**src/rtl/dmem_arb_pkg.sv**
```systemverilog
// rtl/dmem_arb_pkg.sv - shared state encodings, port indices and default widths for dmem_arbiter
package dmem_arb_pkg;

    typedef enum logic [1:0] {
        ST_IDLE  = 2'd0,
        ST_ISSUE = 2'd1,
        ST_WAIT  = 2'd2
    } state_e;

    localparam int PORT_CPU = 0;
    localparam int PORT_DBG = 1;

    localparam int DEF_ADDR_W   = 8;
    localparam int DEF_DATA_W   = 8;
    localparam int DEF_RD_LAT   = 1;
    localparam int DEF_LOCK_MAX = 4;

    // Read-wait counter holds RD_LAT-1, and RD_LAT never exceeds 4
    localparam int WCNT_W = 2;

    function automatic logic [1:0] port_onehot(input logic p);
        logic [1:0] oh;
        oh    = '0;
        oh[p] = 1'b1;
        return oh;
    endfunction

endpackage

```
**src/rtl/dmem_arbiter_rr_pick2.sv**
```systemverilog
// rtl/dmem_arbiter_rr_pick2.sv - combinational two-way round-robin picker with lock override
module rr_pick2
    import dmem_arb_pkg::*;
(
    input  logic [1:0] req_i,
    input  logic       last_i,
    input  logic       hold_i,
    input  logic       hold_port_i,
    output logic       sel_o,
    output logic       any_o
);

    always_comb begin
        any_o = |req_i;
        sel_o = 1'(PORT_CPU);
        case (req_i)
            2'b01:   sel_o = 1'(PORT_CPU);
            2'b10:   sel_o = 1'(PORT_DBG);
            // A held lock keeps the current owner; otherwise the port not served last wins
            2'b11:   sel_o = hold_i ? hold_port_i : ~last_i;
            default: sel_o = 1'(PORT_CPU);
        endcase
    end

endmodule

```
**src/rtl/dmem_arbiter.sv**
```systemverilog
// rtl/dmem_arbiter.sv - two-port round-robin data-memory arbiter; bus lock enabled by DMEM_ARB_LOCK_EN
module dmem_arbiter
    import dmem_arb_pkg::*;
#(
    parameter int ADDR_W   = DEF_ADDR_W,
    parameter int DATA_W   = DEF_DATA_W,
    parameter int RD_LAT   = DEF_RD_LAT,
    parameter int LOCK_MAX = DEF_LOCK_MAX
) (
    input  logic              clk,
    input  logic              reset,
    input  logic [1:0]        req,
    input  logic [1:0]        we,
    input  logic [ADDR_W-1:0] addr0,
    input  logic [ADDR_W-1:0] addr1,
    input  logic [DATA_W-1:0] wdata0,
    input  logic [DATA_W-1:0] wdata1,
    input  logic [1:0]        lock,
    output logic [1:0]        gnt,
    output logic [1:0]        rvalid,
    output logic [DATA_W-1:0] rdata,
    output logic              mem_en,
    output logic              mem_we,
    output logic [ADDR_W-1:0] mem_addr,
    output logic [DATA_W-1:0] mem_wdata,
    input  logic [DATA_W-1:0] mem_rdata
);

    state_e              state_q, state_d;
    logic                sel_q, sel_d;
    logic                last_q, last_d;
    logic [WCNT_W-1:0]   wcnt_q, wcnt_d;

    logic [1:0]          gnt_q, gnt_d;
    logic [1:0]          rvalid_q, rvalid_d;
    logic [DATA_W-1:0]   rdata_q, rdata_d;
    logic                mem_en_q, mem_en_d;
    logic                mem_we_q, mem_we_d;
    logic [ADDR_W-1:0]   mem_addr_q, mem_addr_d;
    logic [DATA_W-1:0]   mem_wdata_q, mem_wdata_d;

    logic                pick_sel, pick_any;
    logic                hold, hold_port;
    logic [ADDR_W-1:0]   pick_addr;
    logic [DATA_W-1:0]   pick_wdata;

    rr_pick2 u_pick (
        .req_i       (req),
        .last_i      (last_q),
        .hold_i      (hold),
        .hold_port_i (hold_port),
        .sel_o       (pick_sel),
        .any_o       (pick_any)
    );

    assign pick_addr  = pick_sel ? addr1  : addr0;
    assign pick_wdata = pick_sel ? wdata1 : wdata0;

    always_ff @(posedge clk) begin
        if (!reset) begin
            state_q <= ST_IDLE;
        end else begin
            state_q <= state_d;
        end
    end

    always_comb begin
        state_d = state_q;
        case (state_q)
            ST_IDLE:  if (pick_any) state_d = ST_ISSUE;
            ST_ISSUE: state_d = mem_we_q ? ST_IDLE : ST_WAIT;
            ST_WAIT:  if (wcnt_q == '0) state_d = ST_IDLE;
            default:  state_d = ST_IDLE;
        endcase
    end

    // Memory-side fields double as the captured request: they are loaded on
    // the arbitration edge and held until the next grant
    always_comb begin
        sel_d       = sel_q;
        wcnt_d      = wcnt_q;
        gnt_d       = '0;
        rvalid_d    = '0;
        mem_en_d    = 1'b0;
        mem_we_d    = 1'b0;
        mem_addr_d  = mem_addr_q;
        mem_wdata_d = mem_wdata_q;
        rdata_d     = rdata_q;
        case (state_q)
            ST_IDLE: begin
                if (pick_any) begin
                    sel_d       = pick_sel;
                    gnt_d       = port_onehot(pick_sel);
                    mem_en_d    = 1'b1;
                    mem_we_d    = we[pick_sel];
                    mem_addr_d  = pick_addr;
                    mem_wdata_d = pick_wdata;
                end
            end
            ST_ISSUE: wcnt_d = WCNT_W'(RD_LAT - 1);
            ST_WAIT: begin
                if (wcnt_q == '0) begin
                    rdata_d  = mem_rdata;
                    rvalid_d = port_onehot(sel_q);
                end else begin
                    wcnt_d = wcnt_q - 1'b1;
                end
            end
            default: ;
        endcase
    end

    always_ff @(posedge clk) begin
        if (!reset) begin
            sel_q       <= 1'b0;
            last_q      <= 1'(PORT_DBG);
            wcnt_q      <= '0;
            gnt_q       <= '0;
            rvalid_q    <= '0;
            rdata_q     <= '0;
            mem_en_q    <= 1'b0;
            mem_we_q    <= 1'b0;
            mem_addr_q  <= '0;
            mem_wdata_q <= '0;
        end else begin
            sel_q       <= sel_d;
            last_q      <= last_d;
            wcnt_q      <= wcnt_d;
            gnt_q       <= gnt_d;
            rvalid_q    <= rvalid_d;
            rdata_q     <= rdata_d;
            mem_en_q    <= mem_en_d;
            mem_we_q    <= mem_we_d;
            mem_addr_q  <= mem_addr_d;
            mem_wdata_q <= mem_wdata_d;
        end
    end

`ifdef DMEM_ARB_LOCK_EN
    localparam int LCNT_W = $clog2(LOCK_MAX + 1);

    logic [LCNT_W-1:0] lcnt_q, lcnt_d, lcnt_nxt;
    logic              lport_q, lport_d;

    // lcnt counts consecutive locked grants to lport; at the cap the pointer
    // finally rotates so the other port gets one turn
    always_comb begin
        last_d   = last_q;
        lcnt_d   = lcnt_q;
        lport_d  = lport_q;
        lcnt_nxt = ((lcnt_q != '0) && (lport_q == sel_q)) ? lcnt_q + 1'b1 : LCNT_W'(1);
        if (state_q == ST_ISSUE) begin
            if (lock[sel_q] && (lcnt_nxt < LCNT_W'(LOCK_MAX))) begin
                lcnt_d  = lcnt_nxt;
                lport_d = sel_q;
            end else begin
                lcnt_d = '0;
                last_d = sel_q;
            end
        end
    end

    always_ff @(posedge clk) begin
        if (!reset) begin
            lcnt_q  <= '0;
            lport_q <= 1'b0;
        end else begin
            lcnt_q  <= lcnt_d;
            lport_q <= lport_d;
        end
    end

    assign hold      = (lcnt_q != '0);
    assign hold_port = lport_q;
`else
    logic unused_lock;

    always_comb begin
        last_d = (state_q == ST_ISSUE) ? sel_q : last_q;
    end

    assign hold        = 1'b0;
    assign hold_port   = 1'b0;
    assign unused_lock = ^{lock, LOCK_MAX > 0};
`endif

    assign gnt       = gnt_q;
    assign rvalid    = rvalid_q;
    assign rdata     = rdata_q;
    assign mem_en    = mem_en_q;
    assign mem_we    = mem_we_q;
    assign mem_addr  = mem_addr_q;
    assign mem_wdata = mem_wdata_q;

endmodule

```
**config.mk**
```make
export PLATFORM = ihp-sg13g2
export DESIGN_NAME = dmem_arbiter
export DESIGN_NICKNAME = d
export VERILOG_FILES = /design/src/rtl/dmem_arb_pkg.sv /design/src/rtl/dmem_arbiter_rr_pick2.sv /design/src/rtl/dmem_arbiter.sv
export SDC_FILE = /design/constraint.sdc
export NUM_CORES = 1
export LEC_CHECK = 0
export BUFFER_PORTS_ARGS = -buffer_cell sg13g2_buf_4
export CAP_MARGIN = 20
export CORE_MARGIN = 20
export CORE_UTILIZATION = 54
export CTS_BUF_LIST = sg13g2_buf_8
export CTS_CLUSTER_DIAMETER = 60
export DETAILED_ROUTE_END_ITERATION = 6
export PLACE_DENSITY_LB_ADDON = 0.05
export RECOVER_POWER = 50
export SLEW_MARGIN = 0
export SYNTH_ARGS = -nofsm -noshare
export SYNTH_HDL_FRONTEND = slang
export SYNTH_SLANG_ARGS = --single-unit
export TNS_END_PERCENT = 1
```
**constraint.sdc**
```tcl
create_clock -name clk -period 2.1 [get_ports clk]
set_input_delay 0.21 -clock clk [delete_from_list [all_inputs] [get_ports clk]]
set_output_delay 0.21 -clock clk [all_outputs]
set_load 0.02 [all_outputs]
```
Word level (Yosys, flattened, before mapping) --
Index checks and enable logic that the tools add are counted.
Cells by class: add/sub/neg operators 1, order comparisons 4, equality and inequality tests 7, multiplexer cells 16, bitwise gates (word level) 1, reduce and logical (&&, ||, !) cells 13
Operator list (count):
- $mux W8 | 2
- $reduce_and A2 Y1 | 5
- $mux W2 | 4
- $eq A2 B2 Y1 const B | 3
- $ne A2 B2 Y1 const B | 3
- $pmux W2 S3 | 1
- $reduce_and A3 Y1 | 2
- $mux W1 | 5
- $logic_not A2 Y1 | 2
- $lt A1 B2 Y1 const B | 2
- $pmux W2 S2 | 1
- $demux W1 S1 | 2
- $eq A2 B1 Y1 const B | 1
- $ge A1 B1 Y1 const B | 2
- $logic_and A1 B1 Y1 | 2
- $pmux W1 S2 | 1
- $reduce_bool A2 Y1 | 1
- $reduce_or A2 Y1 | 1
- $sub A2 B1 Y2 const B | 1
- $not A1 Y1 | 1
Storage, ports and cells: register bits 36, bits of input ports 48, output and inout bits 30

Longest topological paths before layout --
Gate-level depths: netlist of run 1.
depth after elaboration 6, mapped depth 5, depth with buffers taken out 3

By module --
Synthesis of run 1 repeated with hierarchy kept, for this count alone.
Second synthesis, totals: cell total of the unflattened synthesis 173, area, all modules 3291.3 µm²
By module, submodules not included:
- dmem_arbiter | times used 1, cells an instance 168, area each 3246.0 µm², sequential area each 1763.6 µm²
- rr_pick2 | times used 1, cells an instance 5, area each 45.4 µm², sequential area each 0.0 µm²

Worst setup path after synthesis of run 1 --
Ideal clock, no wire load.
kind reg2reg, from register state_q[0], to register rdata_q[0], in the netlist rdata[0], arrival time 0.760 ns, data required time 1.978 ns, setup slack 1.219 ns, stages on the path, launching flop included 4, buffers on the path 0, period minus slack after synthesis 0.881 ns, cell sequence dfrbpq_1 > nand2b_2 > nor3_2 > mux2_1
Between the ends: word-level cells in the longest chain between the ends 2
RTL lines:
- from (decl) | RTL line dmem_arbiter.sv:29 | state_e state_q, state_d;
- from (signal assigned) | RTL line dmem_arbiter.sv:63 | state_q <= state_d;
- $eq A2 B2 Y1 | RTL line dmem_arbiter.sv:89 | case (state_q)
- $reduce_and A2 Y1 (no line)
- to (signal assigned) | RTL line dmem_arbiter.sv:131 | rdata_q <= rdata_d;
- to (decl) | RTL line dmem_arbiter.sv:36 | logic [DATA_W-1:0] rdata_q, rdata_d;
Every way passes these cells. A chain may end at the register's enable or synchronous reset.

Worst setup path in the final report of run 1 --
from input port req[1], to register mem_addr_q[1], in the netlist mem_addr[1]
Between the ends: word-level cells in the longest chain between the ends 3
RTL lines:
- from (decl) | RTL line dmem_arbiter.sv:12 | input logic [1:0] req,
- $eq A2 B2 Y1 | RTL line dmem_arbiter_rr_pick2.sv:16 | case (req_i)
- $pmux W1 S2 | RTL line dmem_arbiter_rr_pick2.sv:16
- $mux W8 | RTL line dmem_arbiter.sv:56 | assign pick_addr = pick_sel ? addr1 : addr0;
- to (signal assigned) | RTL line dmem_arbiter.sv:134 | mem_addr_q <= mem_addr_d;
- to (decl) | RTL line dmem_arbiter.sv:39 | logic [ADDR_W-1:0] mem_addr_q, mem_addr_d;
Parallel ways exist; a longest one is shown, timed or not.

==> out/results.md, run 1 <==
## Timing
- unrepaired setup endpoints after global routing: no
- post-route setup TNS: 0 ns
- part of the cycle the worst path needs: 51.3%
- minimum clock period: 1.08 ns
- worst-case headroom to the max-slew limit: 91.1%
- fmax: 0.928 GHz
- Worst Clk Skew: 0.00112 ns
- Tightest Pin Transition: 0.224 ns
- Setup-failing EPs final: 0
- max-fanout violation count: 0
- final hold violation count: 0
- number of max-slew violations in the final report: 0

## Floorplanning
- Well Taps: 0
- die width: 119 um
- Std-Cell Core Area: 0.00599 mm2
- Initial Util: 56.9%
- Boundary Pins: 78
- overall die area: 0.0143 mm2
- floorplan row count: 20
- die height: 119 um

## Logic synthesis
- Gate Count Post-Synth: 194
- area fraction of the dominant cell type after synthesis: 51.8%
- sequential cell area fraction in the yosys report: 51.8%
- Compound-Gate Fraction of Synth Area: 20.3%
- number of distinct standard cells referenced by the synthesized netlist: 25
- post-synthesis share of cell area spent on and, or, nand and nor gates: 15.7%
- flip-flop and latch count after synthesis: 36
- share of the synthesized netlist area taken by xor and xnor gates: 0%
- total number of yosys warnings: 1
- top area cells in the synthesized netlist: sg13g2_dfrbpq_1 52%, sg13g2_a221oi_1 14%, sg13g2_and2_1 8.8%
- mux share of post-synthesis cell area: 4.26%
- area of the mapped netlist: 0.00341 mm2
- synthesized area per cell: 17.6 um2
- post-synthesis cell type with the largest combined area: sg13g2_dfrbpq_1
- main combinational cell family by area after synthesis: compound AO/OA/AOI/OAI gates

## Clock network
- root buffer cell: sg13g2_buf_8
- H-tree depth: 3
- maximum buffer depth of the clock tree: 2
- post-CTS repair timing setup buffer count: 0
- CTS resizes: 0
- CTS sink count: 36
- clock slew at reported path FFs: 0.03 ns
- clock buffer count from CTS: 9
- worst skew pair latency: 0.17 ns
- hold buffer count at cts: 0
- TritonCTS clock tree: done

## Global routing
- global routing usage on Metal4: 0%
- number of antenna violations at the first check in global routing: 0
- total gr overflow: 0
- aggregate global-route resource usage: 8.03%
- global-route wire length before repair: 12.3 mm
- GR Util Metal3: 12.0%
- via count of the first global-routing pass: 1855
- GR Metal2 Demand/Resource: 21.4%
- largest net degree at the start of global routing: 9
- global routing's busiest layer: Metal2

## Detailed routing
- Post-Route WL: 7.98 mm
- average via count per standard cell: 5.43
- routed wire length per instance: 24.7 um
- Routed Metal4 length: 260 um
- count of unresolved DRC violations after routing: 0
- number of detailed-routing iterations run before antenna repair: 4
- Metal3 wire length: 3.32 mm
- post-route antenna net violation count: 0
- via count: 1754
- detailed router's first-iteration violation count: 78
- detailed-routing wirelength on Metal2: 4.40 mm

## Cells and area
- share of cells above drive strength 1: 18.3%
- share of the core filled with cells: 79.7%
- layout-stage area growth over the synthesis result: 40.2%
- Antenna Diode Count: 0
- fin nets: 369

## Critical path
- worst-path maximum fanout: 8
- Reg-to-Reg Start: state_q[1]
- FF-to-FF setup slack: 1.04 ns
- endpoint type of the worst setup path: register
- data required time of the critical path: 2.12 ns
- Worst Setup Start Kind: input port
- beginning of the critical path: req[1]
- crit path DAT: 1.09 ns
- startpoint-to-endpoint class of the critical path: in -> reg

## Pwr
- Tot Pwr: 0.00176 W
- PD cells: 368 mW/mm2
- LEAKAGE: 111 nW
- highest ir drop seen on vdd: 5.29 mV

## Worst hold path
- class of the tightest hold or removal check: in -> reg
- worst hold start: reset

## Outcome
- result of the run: finished, final reports clean

## Place
- number of input and output port buffers inserted: 75
- Final GP Congestion: 0.524
- Final HPWL DP: 6.59 mm

## Flow run
- count of max-cap constraint violations: 0

synthesized netlist by cell type, drive strengths merged:
library cell  instances
and3                  1
nand3                 3
nand3b                2
nand2b                4
a221oi               32
nor4                  1
dfrbpq               36
nand2                 1
tiehi                 1
and4                  1
buf                  16
a21oi                 5
and2                 33
nor2                  3
nor2b                 2
inv                  21
o21ai                20
mux2                  8
nor3                  2
or2                   2
path summary, 6_finish.rpt:
| check | depth (start not counted) | end |
|---|---|---|
| max | 6 | mem_addr[1] |
| min | 2 | last_q |
| max reg2reg | 5 | mem_wdata[0] |
| min reg2reg | 1 | rvalid[0] |
layout make-up:
| type | instances | area [um2] |
|---|---|---|
| fill | 252 | 1210 |
| timing repair buffer | 97 | 1030 |
| clock buffer | 9 | 212 |
| sequential | 36 | 1760 |
| inverter | 21 | 114 |
| clock inverter | 4 | 21.8 |
| multi-input combinational | 120 | 1370 |
| tie | 36 | 261 |
cells by family after synthesis:
| logic type | count (synthesis) |
|---|---|
| AND/OR/NAND/NOR | 55 |
| multiplexers | 8 |
| buffers and inverters | 37 |
| other | 1 |
| AO/OA/AOI/OAI | 57 |
| flip-flops | 36 |
layer usage:
| metal | part of all wire [%] | up-vias |
|---|---|---|
| Metal5 | 0 | - |
| Metal1 | - | 944 |
| Metal3 | 42 | 40 |
| Metal2 | 55 | 770 |
| Metal4 | 3.3 | 0 |
flip-flops by register name, indices dropped and copies added (netlist names):
signal,cells
rdata,8
state_q,2
mem_we,1
mem_wdata,8
gnt,2
last_q,1
mem_en,1
rvalid,2
wcnt_q,2
mem_addr,8
sel_q,1
worst max-delay path, cell delays in order:
cell and delay [ns]:
sg13g2_buf_4 0.08, sg13g2_inv_1 0.11, sg13g2_buf_1 0.18, sg13g2_buf_1 0.19
sg13g2_a221oi_1 0.14, sg13g2_a221oi_1 0.18
power by group:
group | internal, W | switching, W | total [W]
registers | 0.000992 | 0.0000162 | 0.00101
logic | 0.000109 | 0.000136 | 0.000244
clock network | 0.000320 | 0.000186 | 0.000506
total | 0.00142 | 0.000338 | 0.00176
placed cells by master (no fill, tap or decap), types with 5 or more instances in the layout:
cell type        count
sg13g2_buf_1        52
sg13g2_buf_4        45
sg13g2_dfrbpq_1     36
sg13g2_tiehi        36
sg13g2_and2_1       33
sg13g2_a221oi_1     32
sg13g2_inv_1        25
sg13g2_o21ai_1      20
sg13g2_buf_8         9
sg13g2_mux2_1        8
sg13g2_a21oi_1       5
through the flow:
stage / setup slack, ns / instances / hold WS, ns / instance area (um2)
2_1_floorplan: 1.22 / 229 / 0.265 / 3660
3_3_place_gp: 0.925 / 310 / 0.292 / 4760
3_5_place_dp: 0.864 / 310 / 0.294 / 4760
4_1_cts: 1.02 / 323 / 0.205 / 4990
5_1_grt: 0.929 / 323 / 0.203 / 4770
6_report: 1.02 / 323 / 0.208 / 4770
Power figures use the tool's default switching activity.
==> inputs of run 2 (changes only) <==
--- a/config.mk
+++ b/config.mk
@@ -8,7 +8,7 @@
 export BUFFER_PORTS_ARGS = -buffer_cell sg13g2_buf_4
 export CAP_MARGIN = 20
 export CORE_MARGIN = 20
-export CORE_UTILIZATION = 54
+export CORE_UTILIZATION = 51
 export CTS_BUF_LIST = sg13g2_buf_8
 export CTS_CLUSTER_DIAMETER = 60
 export DETAILED_ROUTE_END_ITERATION = 6
==> constraint.sdc (replaced) <==
create_clock -name clk -period 1.1 [get_ports clk]
set_input_delay 0.11 -clock clk [delete_from_list [all_inputs] [get_ports clk]]
set_output_delay 0.11 -clock clk [all_outputs]
set_load 0.02 [all_outputs]
==> run 2 against run 1 <==
- clock-buffer cell count is the same
- critical path type is now reg -> reg
- register-to-register slack lost 0.92 ns
- largest cell class unchanged
- via count grew 0.46%
==> out/results.md, run 2 (synthesized netlist as in run 1, its figures left out) <==
## Timing
- max-fanout violation count: 0
- unrepaired setup endpoints after global routing: no
- Setup-failing EPs final: 0
- minimum hold slack: 0.121 ns
- number of max-slew violations in the final report: 0
- fmax: 1.02 GHz
- post-route setup TNS: 0 ns
- final hold violation count: 0
- minimum clock period: 0.979 ns
- Worst Clk Skew: 0.00279 ns
- part of the cycle the worst path needs: 89.0%
- Tightest Pin Transition: 0.216 ns
- worst-case headroom to the max-slew limit: 91.4%

## Clock network
- worst skew pair latency: 0.17 ns
- maximum buffer depth of the clock tree: 2
- CTS sink count: 36
- root buffer cell: sg13g2_buf_8
- H-tree depth: 3
- CTS resizes: 0
- post-CTS repair timing setup buffer count: 0
- clock buffer count from CTS: 9
- hold buffer count at cts: 0
- clock slew at reported path FFs: 0.03 ns
- TritonCTS clock tree: done

## Detailed routing
- Routed Metal4 length: 188 um
- via count: 1762
- detailed-routing wirelength on Metal2: 4.45 mm
- Metal3 wire length: 3.33 mm
- routed wire length per instance: 24.5 um
- count of unresolved DRC violations after routing: 0
- number of detailed-routing iterations run before antenna repair: 4
- average via count per standard cell: 5.42
- post-route antenna net violation count: 0
- detailed router's first-iteration violation count: 91
- Post-Route WL: 7.97 mm

## Global routing
- global-route wire length before repair: 12.3 mm
- aggregate global-route resource usage: 7.88%
- largest net degree at the start of global routing: 9
- number of antenna violations at the first check in global routing: 0
- via count of the first global-routing pass: 1845
- total gr overflow: 0

## Cells and area
- Non-Filler Instances: 325
- share of cells above drive strength 1: 19.4%
- most frequent cells in the layout: 49 x sg13g2_buf_1, 45 x sg13g2_buf_4, 36 x sg13g2_dfrbpq_1, 36 x sg13g2_tiehi, 33 x sg13g2_and2_1
- layout-stage area growth over the synthesis result: 40.8%
- Antenna Diode Count: 0
- fin nets: 371
- leading cell type in the layout, fill and taps excluded: sg13g2_buf_1

## Critical path
- worst reg2reg path depth: 4
- family with the most delay on the worst path: simple AND/OR/NAND/NOR gates
- cell-by-cell trace of the critical path: nor2_1 -> nand2b_2 -> buf_2 -> a221oi_1
- data required time of the critical path: 1.12 ns
- logic depth of the worst path, buffers included: 4
- number of buffer and inverter instances along the worst setup path: 1
- Worst Setup Start Kind: register
- cell type of the slowest stage on the worst timing path: sg13g2_dfrbpq_1
- endpoint type of the worst setup path: register
- Largest stage delay, worst path: 0.21 ns
- startpoint-to-endpoint class of the critical path: reg -> reg
- crit path DAT: 1.00 ns
- worst-path maximum fanout: 7

## Place
- number of input and output port buffers inserted: 75
- Final GP Congestion: 0.555
- placed insts: 312
- Final HPWL DP: 6.24 mm

## Flow run
- count of max-cap constraint violations: 0

## Pwr
- LEAKAGE: 116 nW
- highest ir drop seen on vdd: 5.10 mV
- PD cells: 699 mW/mm2

## Worst hold path
- depth of the worst hold-timing path: 2
- class of the tightest hold or removal check: in -> reg

## Floorplanning
- floorplan row count: 20
- Std-Cell Core Area: 0.00613 mm2
- Well Taps: 0
- die width: 122 um
- Boundary Pins: 78
- overall die area: 0.0148 mm2
- Initial Util: 55.5%
- die height: 122 um

## Outcome
- result of the run: finished, final reports clean

==> run 2: worst reg2reg max path, stage delays in order (launching register included) <==
cell and delay (ns):
sg13g2_dfrbpq_1 0.21, sg13g2_nor2_1 0.14, sg13g2_nand2b_2 0.16, sg13g2_buf_2 0.15, sg13g2_a221oi_1 0.17
==> run 2: path summary, 6_finish.rpt <==
| kind | slack (ns) | startpoint | to |
|---|---|---|---|
| worst max-delay path | 0.12 | state_q[1] | mem_addr[0] |
| worst min-delay path | 0.12 | reset | last_q |
| worst max register to register | 0.12 | state_q[1] | mem_addr[0] |
| worst min register to register | 0.30 | mem_addr[2] | mem_addr[2] |
==> run 2: layout make-up <==
| class | count | area [um2] |
|---|---|---|
| inverters | 21 | 114 |
| multi-input cells | 120 | 1370 |
| clock inverters | 4 | 21.8 |
| flip-flops and latches | 36 | 1760 |
| repair buffers | 99 | 1050 |
| tie cells | 36 | 261 |
| clock buffers | 9 | 212 |
| fillers | 276 | 1340 |
==> run 2: report_power, final <==
part	switching [W]	internal [W]
sequential	0.0000322	0.00189
combinational	0.000258	0.000210
clock	0.000348	0.000610
total	0.000638	0.00271
==> run 2: metal layers <==
metal / global-route usage (%) / share of wire [%]
Metal2: 20.9 / 56
Metal4: 0 / 2.4
Metal3: 11.8 / 42
Metal5: 0 / 0
==> run 2: stage by stage <==
step | utilization, % | total power [W] | area, um2 | worst slack, ns
floorplan | - | 0.00221 | 3660 | 0.219
global placement | 78.0 | 0.00245 | 4780 | 0.148
detailed placement | 78.0 | 0.00246 | 4780 | 0.126
CTS | 81.8 | 0.00343 | 5020 | 0.121
global route | 78.2 | 0.00349 | 4800 | 0.00408
finish | 78.2 | 0.00335 | 4800 | 0.121
==> inputs of run 3 (changes only) <==
--- a/config.mk
+++ b/config.mk
@@ -8,10 +8,11 @@
 export BUFFER_PORTS_ARGS = -buffer_cell sg13g2_buf_4
 export CAP_MARGIN = 20
 export CORE_MARGIN = 20
-export CORE_UTILIZATION = 51
+export CORE_UTILIZATION = 54
 export CTS_BUF_LIST = sg13g2_buf_8
 export CTS_CLUSTER_DIAMETER = 60
 export DETAILED_ROUTE_END_ITERATION = 6
+export GPL_ROUTABILITY_DRIVEN = 0
 export PLACE_DENSITY_LB_ADDON = 0.05
 export RECOVER_POWER = 50
 export SLEW_MARGIN = 0
==> constraint.sdc (replaced) <==
create_clock -name clk -period 1.2 [get_ports clk]
set_input_delay 0.12 -clock clk [delete_from_list [all_inputs] [get_ports clk]]
set_output_delay 0.12 -clock clk [all_outputs]
set_load 0.02 [all_outputs]
==> run 3 against run 2 <==
- worst hold slack barely moved
- register-to-register slack improved by 0.09 ns
- wire length is 0.31% lower
- fmax fell by 1.1%
- critical path type unchanged
==> out/results.md, run 3 (synthesized netlist as in run 1, its figures left out) <==
## Clock network
- TritonCTS clock tree: done
- CTS resizes: 0
- H-tree depth: 3
- post-CTS repair timing setup buffer count: 0
- worst skew pair latency: 0.17 ns
- clock slew at reported path FFs: 0.03 ns
- clock buffer count from CTS: 9
- maximum buffer depth of the clock tree: 2
- root buffer cell: sg13g2_buf_8
- hold buffer count at cts: 0
- CTS sink count: 36

## Cells and area
- share of cells above drive strength 1: 18.6%
- area occupied by multi-input gates: 0.00136 mm2
- leading cell type in the layout, fill and taps excluded: sg13g2_buf_1
- Antenna Diode Count: 0
- most frequent cells in the layout: 54 x sg13g2_buf_1, 45 x sg13g2_buf_4, 36 x sg13g2_dfrbpq_1, 36 x sg13g2_tiehi, 33 x sg13g2_and2_1
- flip-flop and latch area: 0.00176 mm2
- finished layout cell area: 0.00481 mm2
- layout-stage area growth over the synthesis result: 41.2%
- fill cell total of the finished layout: 254
- fin nets: 374

## Floorplanning
- Well Taps: 0
- die height: 119 um
- overall die area: 0.0143 mm2
- Boundary Pins: 78
- Initial Util: 56.9%
- die width: 119 um
- floorplan row count: 20
- Std-Cell Core Area: 0.00599 mm2

## Pwr
- highest ir drop seen on vdd: 4.82 mV
- clock group share of total power: 28.8%
- LEAKAGE: 109 nW
- switching power share of the total: 19.2%
- internal power consumption: 0.00249 W
- logic gate share of total power: 14.0%
- share of power burned in registers: 57.3%
- PD cells: 641 mW/mm2
- Tot Pwr: 0.00308 W
- Switching Power: 0.000593 W

## Timing
- Tightest Pin Transition: 0.209 ns
- number of max-slew violations in the final report: 0
- minimum clock period: 0.990 ns
- part of the cycle the worst path needs: 82.5%
- Worst Clk Skew: 0.00183 ns
- max-fanout violation count: 0
- final hold violation count: 0
- worst-case headroom to the max-slew limit: 91.7%
- post-route setup TNS: 0 ns
- unrepaired setup endpoints after global routing: no
- Setup-failing EPs final: 0
- fmax: 1.01 GHz

## Detailed routing
- number of detailed-routing iterations run before antenna repair: 4
- count of unresolved DRC violations after routing: 0
- average via count per standard cell: 5.42
- post-route antenna net violation count: 0
- routed wire length per instance: 24.2 um
- detailed router's first-iteration violation count: 82
- Post-Route WL: 7.94 mm
- via count: 1778

## Critical path
- beginning of the critical path: state_q[0]
- endpoint type of the worst setup path: register
- startpoint-to-endpoint class of the critical path: reg -> reg
- Worst Setup Start Kind: register
- Reg-to-Reg Start: state_q[0]
- data required time of the critical path: 1.22 ns
- worst-path maximum fanout: 8
- crit path DAT: 1.01 ns

## Global routing
- via count of the first global-routing pass: 1862
- total gr overflow: 0
- aggregate global-route resource usage: 8.00%
- largest net degree at the start of global routing: 9
- number of antenna violations at the first check in global routing: 0
- global-route wire length before repair: 12.3 mm

## Flow run
- count of max-cap constraint violations: 0

## Outcome
- result of the run: finished, final reports clean

## Place
- number of input and output port buffers inserted: 75
- placement-stage cell area: 0.00480 mm2
- Final HPWL DP: 6.35 mm

## Worst hold path
- worst hold start: reset
- class of the tightest hold or removal check: in -> reg

run 3: worst paths after layout:
check                 end  slack [ns]  depth (start not counted)
max reg2reg  mem_wdata[3]        0.21                          4
max          mem_wdata[3]        0.21                          4
min reg2reg     rvalid[0]        0.30                          1
min                last_q        0.12                          2
run 3: critical path, stage by stage (launching register included):
cell	delay [ns]
sg13g2_dfrbpq_1	0.20
sg13g2_nor2_1	0.15
sg13g2_nand2b_2	0.17
sg13g2_buf_1	0.15
sg13g2_a221oi_1	0.18
run 3: cell type report:
cell class	count	share of cell area [%]
Inverter	21	2.38
Timing Repair Buffer	102	22.3
Tie cell	36	5.43
Clock inverter	4	0.453
Multi-Input combinational cell	120	28.3
Clock buffer	9	4.42
Sequential cell	36	36.7
run 3: per-stage QoR:
stage / hold WS (ns) / utilization (%) / std cells / setup slack (ns)
floorplan: 0.232 / - / 229 / 0.319
global placement: 0.292 / 80.0 / 314 / 0.252
detailed placement: 0.296 / 80.2 / 315 / 0.209
CTS: 0.118 / 84.1 / 328 / 0.195
global route: 0.122 / 80.3 / 328 / 0.128
finish: 0.121 / 80.3 / 328 / 0.210
run 3: layer usage:
metal | GRT usage, % | part of all wire [%] | routed length (um)
Metal2 | 21.8 | 54 | 4280
Metal3 | 11.6 | 43 | 3450
Metal4 | 0 | 2.8 | 219
Metal5 | 0 | 0 | 0
run 3: power by group through the flow:
| stage | Sequential [W] | Combinational (W) | Clock (W) |
|---|---|---|---|
| floorplan | 0.00182 | 0.000204 | 0 |
| global placement | 0.00178 | 0.000466 | 0 |
| detailed placement | 0.00178 | 0.000477 | 0 |
| CTS | 0.00177 | 0.000481 | 0.000895 |
| global route | 0.00177 | 0.000471 | 0.000938 |
| finish | 0.00176 | 0.000431 | 0.000886 |
